### src/rtl/matseq_pkg.sv
`default_nettype none
// +--------------------------------------------------------------------------+
// | Module      : matseq_pkg                                                 |
// | Description : Shared types and constants for matrix_op_sequencer:        |
// |               FSM state encoding, opcode, error words, header indices.   |
// | Revision    : 1.0 - initial release                                      |
// +--------------------------------------------------------------------------+

// MEM_SIZE normally arrives from the project constants include; this fallback
// only applies when that include has not already defined it.
`ifndef MEM_SIZE
`define MEM_SIZE 3
`endif

package matseq_pkg;

    typedef enum logic [2:0] {
        HDR    = 3'd0,
        LOAD_A = 3'd1,
        LOAD_B = 3'd2,
        START  = 3'd3,
        WAIT   = 3'd4,
        DRAIN  = 3'd5,
        ERR    = 3'd6
    } state_t;

    // Side length of the square operand/result arrays
    localparam int c_MAX_DIM = `MEM_SIZE + 1;

    localparam logic [31:0] c_OPC_MATMUL  = 32'd1;

    localparam logic [31:0] c_ERR_OPCODE  = 32'hE000_0001;
    localparam logic [31:0] c_ERR_DIM     = 32'hE000_0002;
    localparam logic [31:0] c_ERR_TIMEOUT = 32'hE000_0003;

    // operation_reg word indices
    localparam int c_HDR_OPC = 0;  // opcode
    localparam int c_HDR_R   = 1;  // rows of A / C
    localparam int c_HDR_K   = 2;  // inner dimension
    localparam int c_HDR_K2  = 3;  // inner dimension repeated, must match
    localparam int c_HDR_CC  = 4;  // columns of B / C
    localparam int c_OP_RUN  = 5;  // engine run flag
    localparam int c_OP_RSVD = 6;  // reserved, always zero

    // A dimension is legal when it lies in 1..max_dim
    function automatic logic dim_ok(input logic [31:0] d, input int unsigned max_dim);
        return (d != 32'd0) && (d <= max_dim);
    endfunction

endpackage

`default_nettype wire

### src/rtl/matseq_out_stage.sv
`default_nettype none
// +--------------------------------------------------------------------------+
// | Module      : matseq_out_stage                                           |
// | Description : One-deep registered valid/ready holding stage. A word is   |
// |               loaded only while the stage is free, so data and last stay |
// |               stable for as long as the consumer stalls.                 |
// | Revision    : 1.0 - initial release                                      |
// +--------------------------------------------------------------------------+
module matseq_out_stage (
    input  logic        clk,
    input  logic        rst,
    input  logic        i_load,
    input  logic [31:0] i_data,
    input  logic        i_last,
    input  logic        i_ready,
    output logic        o_valid,
    output logic [31:0] o_data,
    output logic        o_last,
    output logic        o_free
);

    logic        r_valid;
    logic [31:0] r_data;
    logic        r_last;

    // Free when empty or when the held word leaves this cycle
    assign o_free  = !r_valid || i_ready;
    assign o_valid = r_valid;
    assign o_data  = r_data;
    assign o_last  = r_last;

    // Capture a new word when loaded, otherwise empty out on transfer
    always_ff @(posedge clk) begin
        if (rst) begin
            r_valid <= 1'b0;
            r_data  <= '0;
            r_last  <= 1'b0;
        end else if (i_load) begin
            r_valid <= 1'b1;
            r_data  <= i_data;
            r_last  <= i_last;
        end else if (i_ready) begin
            r_valid <= 1'b0;
            r_last  <= 1'b0;
        end
    end

endmodule

`default_nettype wire

### src/rtl/matrix_op_sequencer.sv
`default_nettype none
// +--------------------------------------------------------------------------+
// | Module      : matrix_op_sequencer                                        |
// | Description : Host-side initiator for the matrix multiply engine. Parses |
// |               a 5-word header, loads A and B row-major, starts the       |
// |               engine, waits for a fresh done and streams C row-major.    |
// |               Optional macro MATSEQ_TIMEOUT_EN adds a WAIT watchdog that |
// |               reports 0xE000_0003 after TIMEOUT_CYCLES.                  |
// | Revision    : 1.0 - initial release                                      |
// +--------------------------------------------------------------------------+
module matrix_op_sequencer
    import matseq_pkg::*;
#(
    parameter int MAX_DIM        = c_MAX_DIM,
    parameter int TIMEOUT_CYCLES = 4096
) (
    input  logic        clk,
    input  logic        reset,
    input  logic        in_valid,
    output logic        in_ready,
    input  logic [31:0] in_data,
    output logic        out_valid,
    input  logic        out_ready,
    output logic [31:0] out_data,
    output logic        out_last,
    output logic        busy,
    output logic        mm_enable,
    input  logic        mm_done,
    output logic [31:0] operation_reg [0:6],
    output logic [31:0] matrixA_out [MAX_DIM][MAX_DIM],
    output logic [31:0] matrixB_out [MAX_DIM][MAX_DIM],
    input  logic [31:0] matrixC_in  [MAX_DIM][MAX_DIM]
);

    localparam int c_IW = (MAX_DIM > 1) ? $clog2(MAX_DIM) : 1;

    state_t            r_state;
    logic [2:0]        r_hdr_cnt;
    logic [c_IW-1:0]   r_row;
    logic [c_IW-1:0]   r_col;
    logic [31:0]       r_op [0:5];
    logic [31:0]       r_a  [MAX_DIM][MAX_DIM];
    logic [31:0]       r_b  [MAX_DIM][MAX_DIM];
    logic              r_mm_enable;
    logic              r_armed;     // engine done seen low since START
    logic              r_issued;    // final word of the response handed to the stage
    logic [31:0]       r_err_code;

    logic              w_in_fire;
    logic              w_out_done;
    logic              w_free;
    logic              w_load;
    logic [31:0]       w_load_data;
    logic              w_load_last;
    logic [31:0]       w_rows;
    logic [31:0]       w_cols;
    logic              w_row_last;
    logic              w_col_last;

`ifdef MATSEQ_TIMEOUT_EN
    logic [31:0]       r_tmo_cnt;
    logic              w_tmo_hit;
    assign w_tmo_hit = (r_tmo_cnt == 32'(TIMEOUT_CYCLES - 1));
`else
    logic              w_unused_tmo;
    assign w_unused_tmo = (TIMEOUT_CYCLES == 0);
`endif

    assign in_ready   = !reset && ((r_state == HDR) || (r_state == LOAD_A) || (r_state == LOAD_B));
    assign busy       = (r_state != HDR);
    assign mm_enable  = r_mm_enable;
    assign w_in_fire  = in_valid && in_ready;
    assign w_out_done = out_valid && out_ready && out_last;

    assign matrixA_out = r_a;
    assign matrixB_out = r_b;

    // Expose the operation registers; the reserved word is tied low
    always_comb begin
        for (int i = 0; i < 6; i++) begin
            operation_reg[i] = r_op[i];
        end
        operation_reg[c_OP_RSVD] = '0;
    end

    // Row/column limits of the array currently being walked
    always_comb begin
        w_rows = r_op[c_HDR_R];
        w_cols = r_op[c_HDR_CC];
        case (r_state)
            LOAD_A:  begin w_rows = r_op[c_HDR_R]; w_cols = r_op[c_HDR_K];  end
            LOAD_B:  begin w_rows = r_op[c_HDR_K]; w_cols = r_op[c_HDR_CC]; end
            default: begin w_rows = r_op[c_HDR_R]; w_cols = r_op[c_HDR_CC]; end
        endcase
        w_row_last = (32'(r_row) == w_rows - 32'd1);
        w_col_last = (32'(r_col) == w_cols - 32'd1);
    end

    // Feed the output stage: C elements in DRAIN, the error word in ERR
    always_comb begin
        w_load      = ((r_state == DRAIN) || (r_state == ERR)) && !r_issued && w_free;
        w_load_data = (r_state == ERR) ? r_err_code : matrixC_in[r_row][r_col];
        w_load_last = (r_state == ERR) ? 1'b1 : (w_row_last && w_col_last);
    end

    matseq_out_stage u_out_stage (
        .clk     (clk),
        .rst     (reset),
        .i_load  (w_load),
        .i_data  (w_load_data),
        .i_last  (w_load_last),
        .i_ready (out_ready),
        .o_valid (out_valid),
        .o_data  (out_data),
        .o_last  (out_last),
        .o_free  (w_free)
    );

    // Command sequencer: header parse, operand load, engine handshake, drain
    always_ff @(posedge clk) begin
        if (reset) begin
            r_state     <= HDR;
            r_hdr_cnt   <= '0;
            r_row       <= '0;
            r_col       <= '0;
            r_mm_enable <= 1'b0;
            r_armed     <= 1'b0;
            r_issued    <= 1'b0;
            r_err_code  <= '0;
            for (int i = 0; i < 6; i++) r_op[i] <= '0;
            for (int i = 0; i < MAX_DIM; i++) begin
                for (int j = 0; j < MAX_DIM; j++) begin
                    r_a[i][j] <= '0;
                    r_b[i][j] <= '0;
                end
            end
`ifdef MATSEQ_TIMEOUT_EN
            r_tmo_cnt   <= '0;
`endif
        end else begin
            case (r_state)
                HDR: begin
                    if (w_in_fire) begin
                        if (r_hdr_cnt == 3'(c_HDR_CC)) begin
                            r_op[c_HDR_CC] <= in_data;
                            r_hdr_cnt      <= '0;
                            r_issued       <= 1'b0;
                            if (r_op[c_HDR_OPC] != c_OPC_MATMUL) begin
                                r_err_code <= c_ERR_OPCODE;
                                r_state    <= ERR;
                            end else if (!dim_ok(r_op[c_HDR_R], MAX_DIM) ||
                                         !dim_ok(r_op[c_HDR_K], MAX_DIM) ||
                                         !dim_ok(in_data, MAX_DIM) ||
                                         (r_op[c_HDR_K2] != r_op[c_HDR_K])) begin
                                r_err_code <= c_ERR_DIM;
                                r_state    <= ERR;
                            end else begin
                                // Unused rows/columns must read as zero to the engine
                                for (int i = 0; i < MAX_DIM; i++) begin
                                    for (int j = 0; j < MAX_DIM; j++) begin
                                        r_a[i][j] <= '0;
                                        r_b[i][j] <= '0;
                                    end
                                end
                                r_row   <= '0;
                                r_col   <= '0;
                                r_state <= LOAD_A;
                            end
                        end else begin
                            r_op[r_hdr_cnt] <= in_data;
                            r_hdr_cnt       <= r_hdr_cnt + 3'd1;
                        end
                    end
                end

                LOAD_A, LOAD_B: begin
                    if (w_in_fire) begin
                        if (r_state == LOAD_A) r_a[r_row][r_col] <= in_data;
                        else                   r_b[r_row][r_col] <= in_data;
                        if (w_col_last) begin
                            r_col <= '0;
                            if (w_row_last) begin
                                r_row   <= '0;
                                r_state <= (r_state == LOAD_A) ? LOAD_B : START;
                            end else begin
                                r_row <= r_row + 1'b1;
                            end
                        end else begin
                            r_col <= r_col + 1'b1;
                        end
                    end
                end

                START: begin
                    r_op[c_OP_RUN] <= 32'd1;
                    r_mm_enable    <= 1'b1;
                    r_armed        <= 1'b0;
                    r_state        <= WAIT;
`ifdef MATSEQ_TIMEOUT_EN
                    r_tmo_cnt      <= '0;
`endif
                end

                WAIT: begin
`ifdef MATSEQ_TIMEOUT_EN
                    r_tmo_cnt <= r_tmo_cnt + 32'd1;
`endif
                    // A done that was already high at START is stale; only a
                    // low-then-high sequence counts as completion.
                    if (r_armed && mm_done) begin
                        r_mm_enable    <= 1'b0;
                        r_op[c_OP_RUN] <= 32'd0;
                        r_row          <= '0;
                        r_col          <= '0;
                        r_issued       <= 1'b0;
                        r_state        <= DRAIN;
                    end
`ifdef MATSEQ_TIMEOUT_EN
                    else if (w_tmo_hit) begin
                        r_mm_enable    <= 1'b0;
                        r_op[c_OP_RUN] <= 32'd0;
                        r_err_code     <= c_ERR_TIMEOUT;
                        r_issued       <= 1'b0;
                        r_state        <= ERR;
                    end
`endif
                    else if (!mm_done) begin
                        r_armed <= 1'b1;
                    end
                end

                DRAIN: begin
                    if (w_load) begin
                        if (w_row_last && w_col_last) begin
                            r_issued <= 1'b1;
                        end else if (w_col_last) begin
                            r_col <= '0;
                            r_row <= r_row + 1'b1;
                        end else begin
                            r_col <= r_col + 1'b1;
                        end
                    end
                    if (w_out_done) r_state <= HDR;
                end

                ERR: begin
                    if (w_load)     r_issued <= 1'b1;
                    if (w_out_done) r_state  <= HDR;
                end

                default: r_state <= HDR;
            endcase
        end
    end

endmodule

`default_nettype wire

### config.mk
export PLATFORM = asap7
export DESIGN_NAME = matrix_op_sequencer
export DESIGN_NICKNAME = d
export VERILOG_FILES = /design/src/rtl/matseq_pkg.sv /design/src/rtl/matseq_out_stage.sv /design/src/rtl/matrix_op_sequencer.sv
export SDC_FILE = /design/constraint.sdc
export NUM_CORES = 2
export LEC_CHECK = 0
export ABC_AREA = 1
export BUFFER_PORTS_ARGS = -buffer_cell BUFx2_ASAP7_75t_R
export CORE_AREA = 1.2 1.2 62.2 62.4
export CORNER = BC
export CTS_CLUSTER_DIAMETER = 25
export DETAILED_ROUTE_END_ITERATION = 10
export DIE_AREA = 0 0 63.4 63.6
export HOLD_SLACK_MARGIN = 8.0
export PLACE_DENSITY = 0.44
export SYNTH_ARGS = -nofsm -noshare
export SYNTH_HDL_FRONTEND = slang
export SYNTH_SLANG_ARGS = --single-unit
export TNS_END_PERCENT = 100
### constraint.sdc
# times in ps, capacitances in fF
create_clock -name clk -period 690 [get_ports clk]
set_clock_uncertainty 10 [all_clocks]
set_input_delay 138 -clock clk [delete_from_list [all_inputs] [get_ports clk]]
set_output_delay 138 -clock clk [all_outputs]
set_load 2 [all_outputs]
==> results_dict.tcl <==
set metrics [dict create \
    timing.final.hold_violations 0 \
    endpoint_kind "flop" \
    seq_area_um2 369 \
    grt_max_degree 151 \
    dp_hpwl_um 36400 \
    p_total_mw 6.24 \
    drc 0 \
    r2r_slack_ps 140 \
    die_w_um 63.4 \
    setup.worst_path.start_class "flop" \
    fillers 17900 \
    hp-class "reg2reg" \
    yosysMostFrequentCell "INVx1" \
    clockBufferDepth 4 \
    yosysUniqueCellTypes 39 \
    wirelength_um 48700 \
    synthFlopType "DFFHQNx1" \
    postCtsSetupBuffers 0 \
    vias_per_cell 8.27 \
    synth_top_area_share 0.378 \
    required_ps 761 \
    setup_viol 0 \
    synth_area_um2 978 \
    fp.dieArea_um2 4030 \
    synthArstFlopShare 0 \
    setup_tns_ps 0 \
    die_h_um 63.6 \
    grt_pass1_vias 70900 \
    first_pass_iters 6 \
    ctsResizeCount 0 \
    start_util 0.263 \
    htree_levels 3 \
    cts-root-buf "BUFx16f" \
    fmax_ghz 1.82 \
    cts_tree "built" \
    m2_length_um 18400 \
    synth_seq_area_share 0.378 \
    grt_first_pass_wirelength_um 62200 \
    dp_slack_ps 101 \
    crit_fanout 150 \
    cp_data_arrival_time_ps 621 \
    antennaDiodeCount 0 \
    worst_pin_slew_ps 331 \
    ant_nets 0 \
    wl_m4_um 6090 \
    endpoint "matrixA_out[94]" \
    ir_worst_vdd_v 0.00392 \
    pwr_density_cell_nw_per_um2 5480 \
    finalMaxSlewViolations 53 \
    setup_ws_ps 140 \
    wl_m3_um 22500 \
    p_leak_nw 759 \
    drive_gt1_frac 0.307 \
    cap_violations 1 \
    core_um2 3720 \
    grt_remaining_overflow 0 \
    dpl_cell_area_um2 1090 \
    r2r_end "matrixA_out[94]" \
    ys_ff_latch 1266 \
    yosys-top-cells-count "INVx1 (1,375), DFFHQNx1 (1,266), NAND2x1 (866), NOR2x1 (753), BUFx2 (720)" \
    crit_path_start "r_op[2][6]" \
    post-synth-top-area-cell "DFFHQNx1" \
    portBuffers 1801 \
    violations "max-capacitance violations, max-slew violations" \
    cts_made_buffers 80 \
    final_design_area_no_fill_um2 1140 \
    rsz0062_at_grt "false" \
    path_clk_slew_ps 17 \
    reg2reg_from "r_op[2][6]" \
    io_pins 1834 \
    multi_input_area_um2 493 \
    clk_latency_ps 95 \
    routabilityCongestion 0.641 \
    finalCriticalPeriod_ps 550 \
    synthTopCellsByArea "DFFHQNx1 (38%), NAND2x1 (7.7%), NOR2x1 (6.7%)" \
    path_class "reg2reg" \
    synth.avg_cell_area_um2 0.118 \
    clock_sinks 1266 \
    vias 85800 \
    area_delta_synth_final_pct 16.4 \
    yosys_warnings 1 \
    finalCritPeriodShare 0.797 \
    rows 226 \
    maxSlewHeadroom -0.0353 \
    nets 10200 \
    cts_hold_buffers 0 \
    r2r_cells 13 \
    routedWlPerCell_um 4.70 \
    drt_iter0_drc 1622 \
    status "complete, but fails checks" \
    track_usage 0.137 \
    synthCells 8288 \
]
[per-layer routing]
layer / up-vias / part of all wire / GRT usage
M1: 29300 / - / -
M3: 6507 / 0.46 / 0.272
M4: 1290 / 0.12 / 0.0660
M5: 8 / 0.037 / 0.0274
M7: - / 0 / 0
M2: 48600 / 0.38 / 0.304
M6: 0 / 0.000082 / 0
[worst min-delay path by stage]
stage,startpoint,to,depth (start not counted)
global placement,r_err_code[30],r_err_code[30],1
finish,r_err_code[30],r_err_code[30],1
CTS,r_err_code[30],r_err_code[30],1
floorplan,r_err_code[30],r_err_code[30],1
detailed placement,r_err_code[30],r_err_code[30],1
global route,r_err_code[30],r_err_code[30],1
[registers in the layout, summed over array words and instances (netlist names), 2 cells and up]
register            cells
r_col                   2
matrixA_out           512
u_out_stage.o_data     32
r_state                 3
r_err_code              3
r_row                   2
matrixB_out           512
r_op                  192
r_hdr_cnt               3
[layout make-up]
cell class	instances	share of cell area
Multi-Input combinational cell	4897	0.433
Clock buffer	120	0.0371
Timing Repair Buffer	1975	0.131
Clock inverter	15	0.00193
Inverter	1385	0.0535
Tie cell	32	0.00123
Sequential cell	1266	0.324
Tap cell	680	0.0174
[cell families (layout without fill, tap and decap cells)]
family | Yosys count | in the layout | share of synthesized area
XOR/XNOR | 65 | 65 | 0.0107
buffers and inverters | 2124 | 3495 | 0.119
AND/OR/NAND/NOR | 2922 | 2922 | 0.271
flip-flops | 1266 | 1266 | 0.378
AO/OA/AOI/OAI | 1910 | 1910 | 0.222
other | 1 | 32 | 0.0000447
[layout by cell type (no fill, tap or decap), types with 95 or more instances in the layout]
cell and n:
AND2x2 118, AND3x1 557, AO221x1 95, AO22x1 197
AO32x1 192, AOI21x1 545, BUFx2 1807, BUFx3 138
DFFHQNx1 1265, INVx1 1373, NAND2x1 866, NOR2x1 748
OA21x2 609, OAI21x1 191, OR3x1 451
[where the power goes]
part / internal (mW) / switching (mW)
sequential: 2.78 / 0.00916
clock: 1.84 / 1.13
combinational: 0.166 / 0.323
[critical path, cell delays in order (launching register included)]
cell and delay (ps):
DFFHQNx1 58, INVx2 34, OR4x1 40, NOR2x1 9, AND5x1 41, AND3x1 24, AND2x2 18, NAND2x1 8
OAI21x1 24, NAND2x1 22, INVx3 27, BUFx24 33, AND3x1 44, OA21x2 17
[metrics by stage]
step	hold slack, ps	std cells	util
2_1_floorplan	25.2	8319	-
3_3_place_gp	27.0	10200	0.294
3_5_place_dp	27.0	10200	0.294
4_1_cts	27.8	10400	0.306
5_1_grt	29.9	10400	0.306
6_report	27.8	10400	0.306
Power figures use the tool's default switching activity.
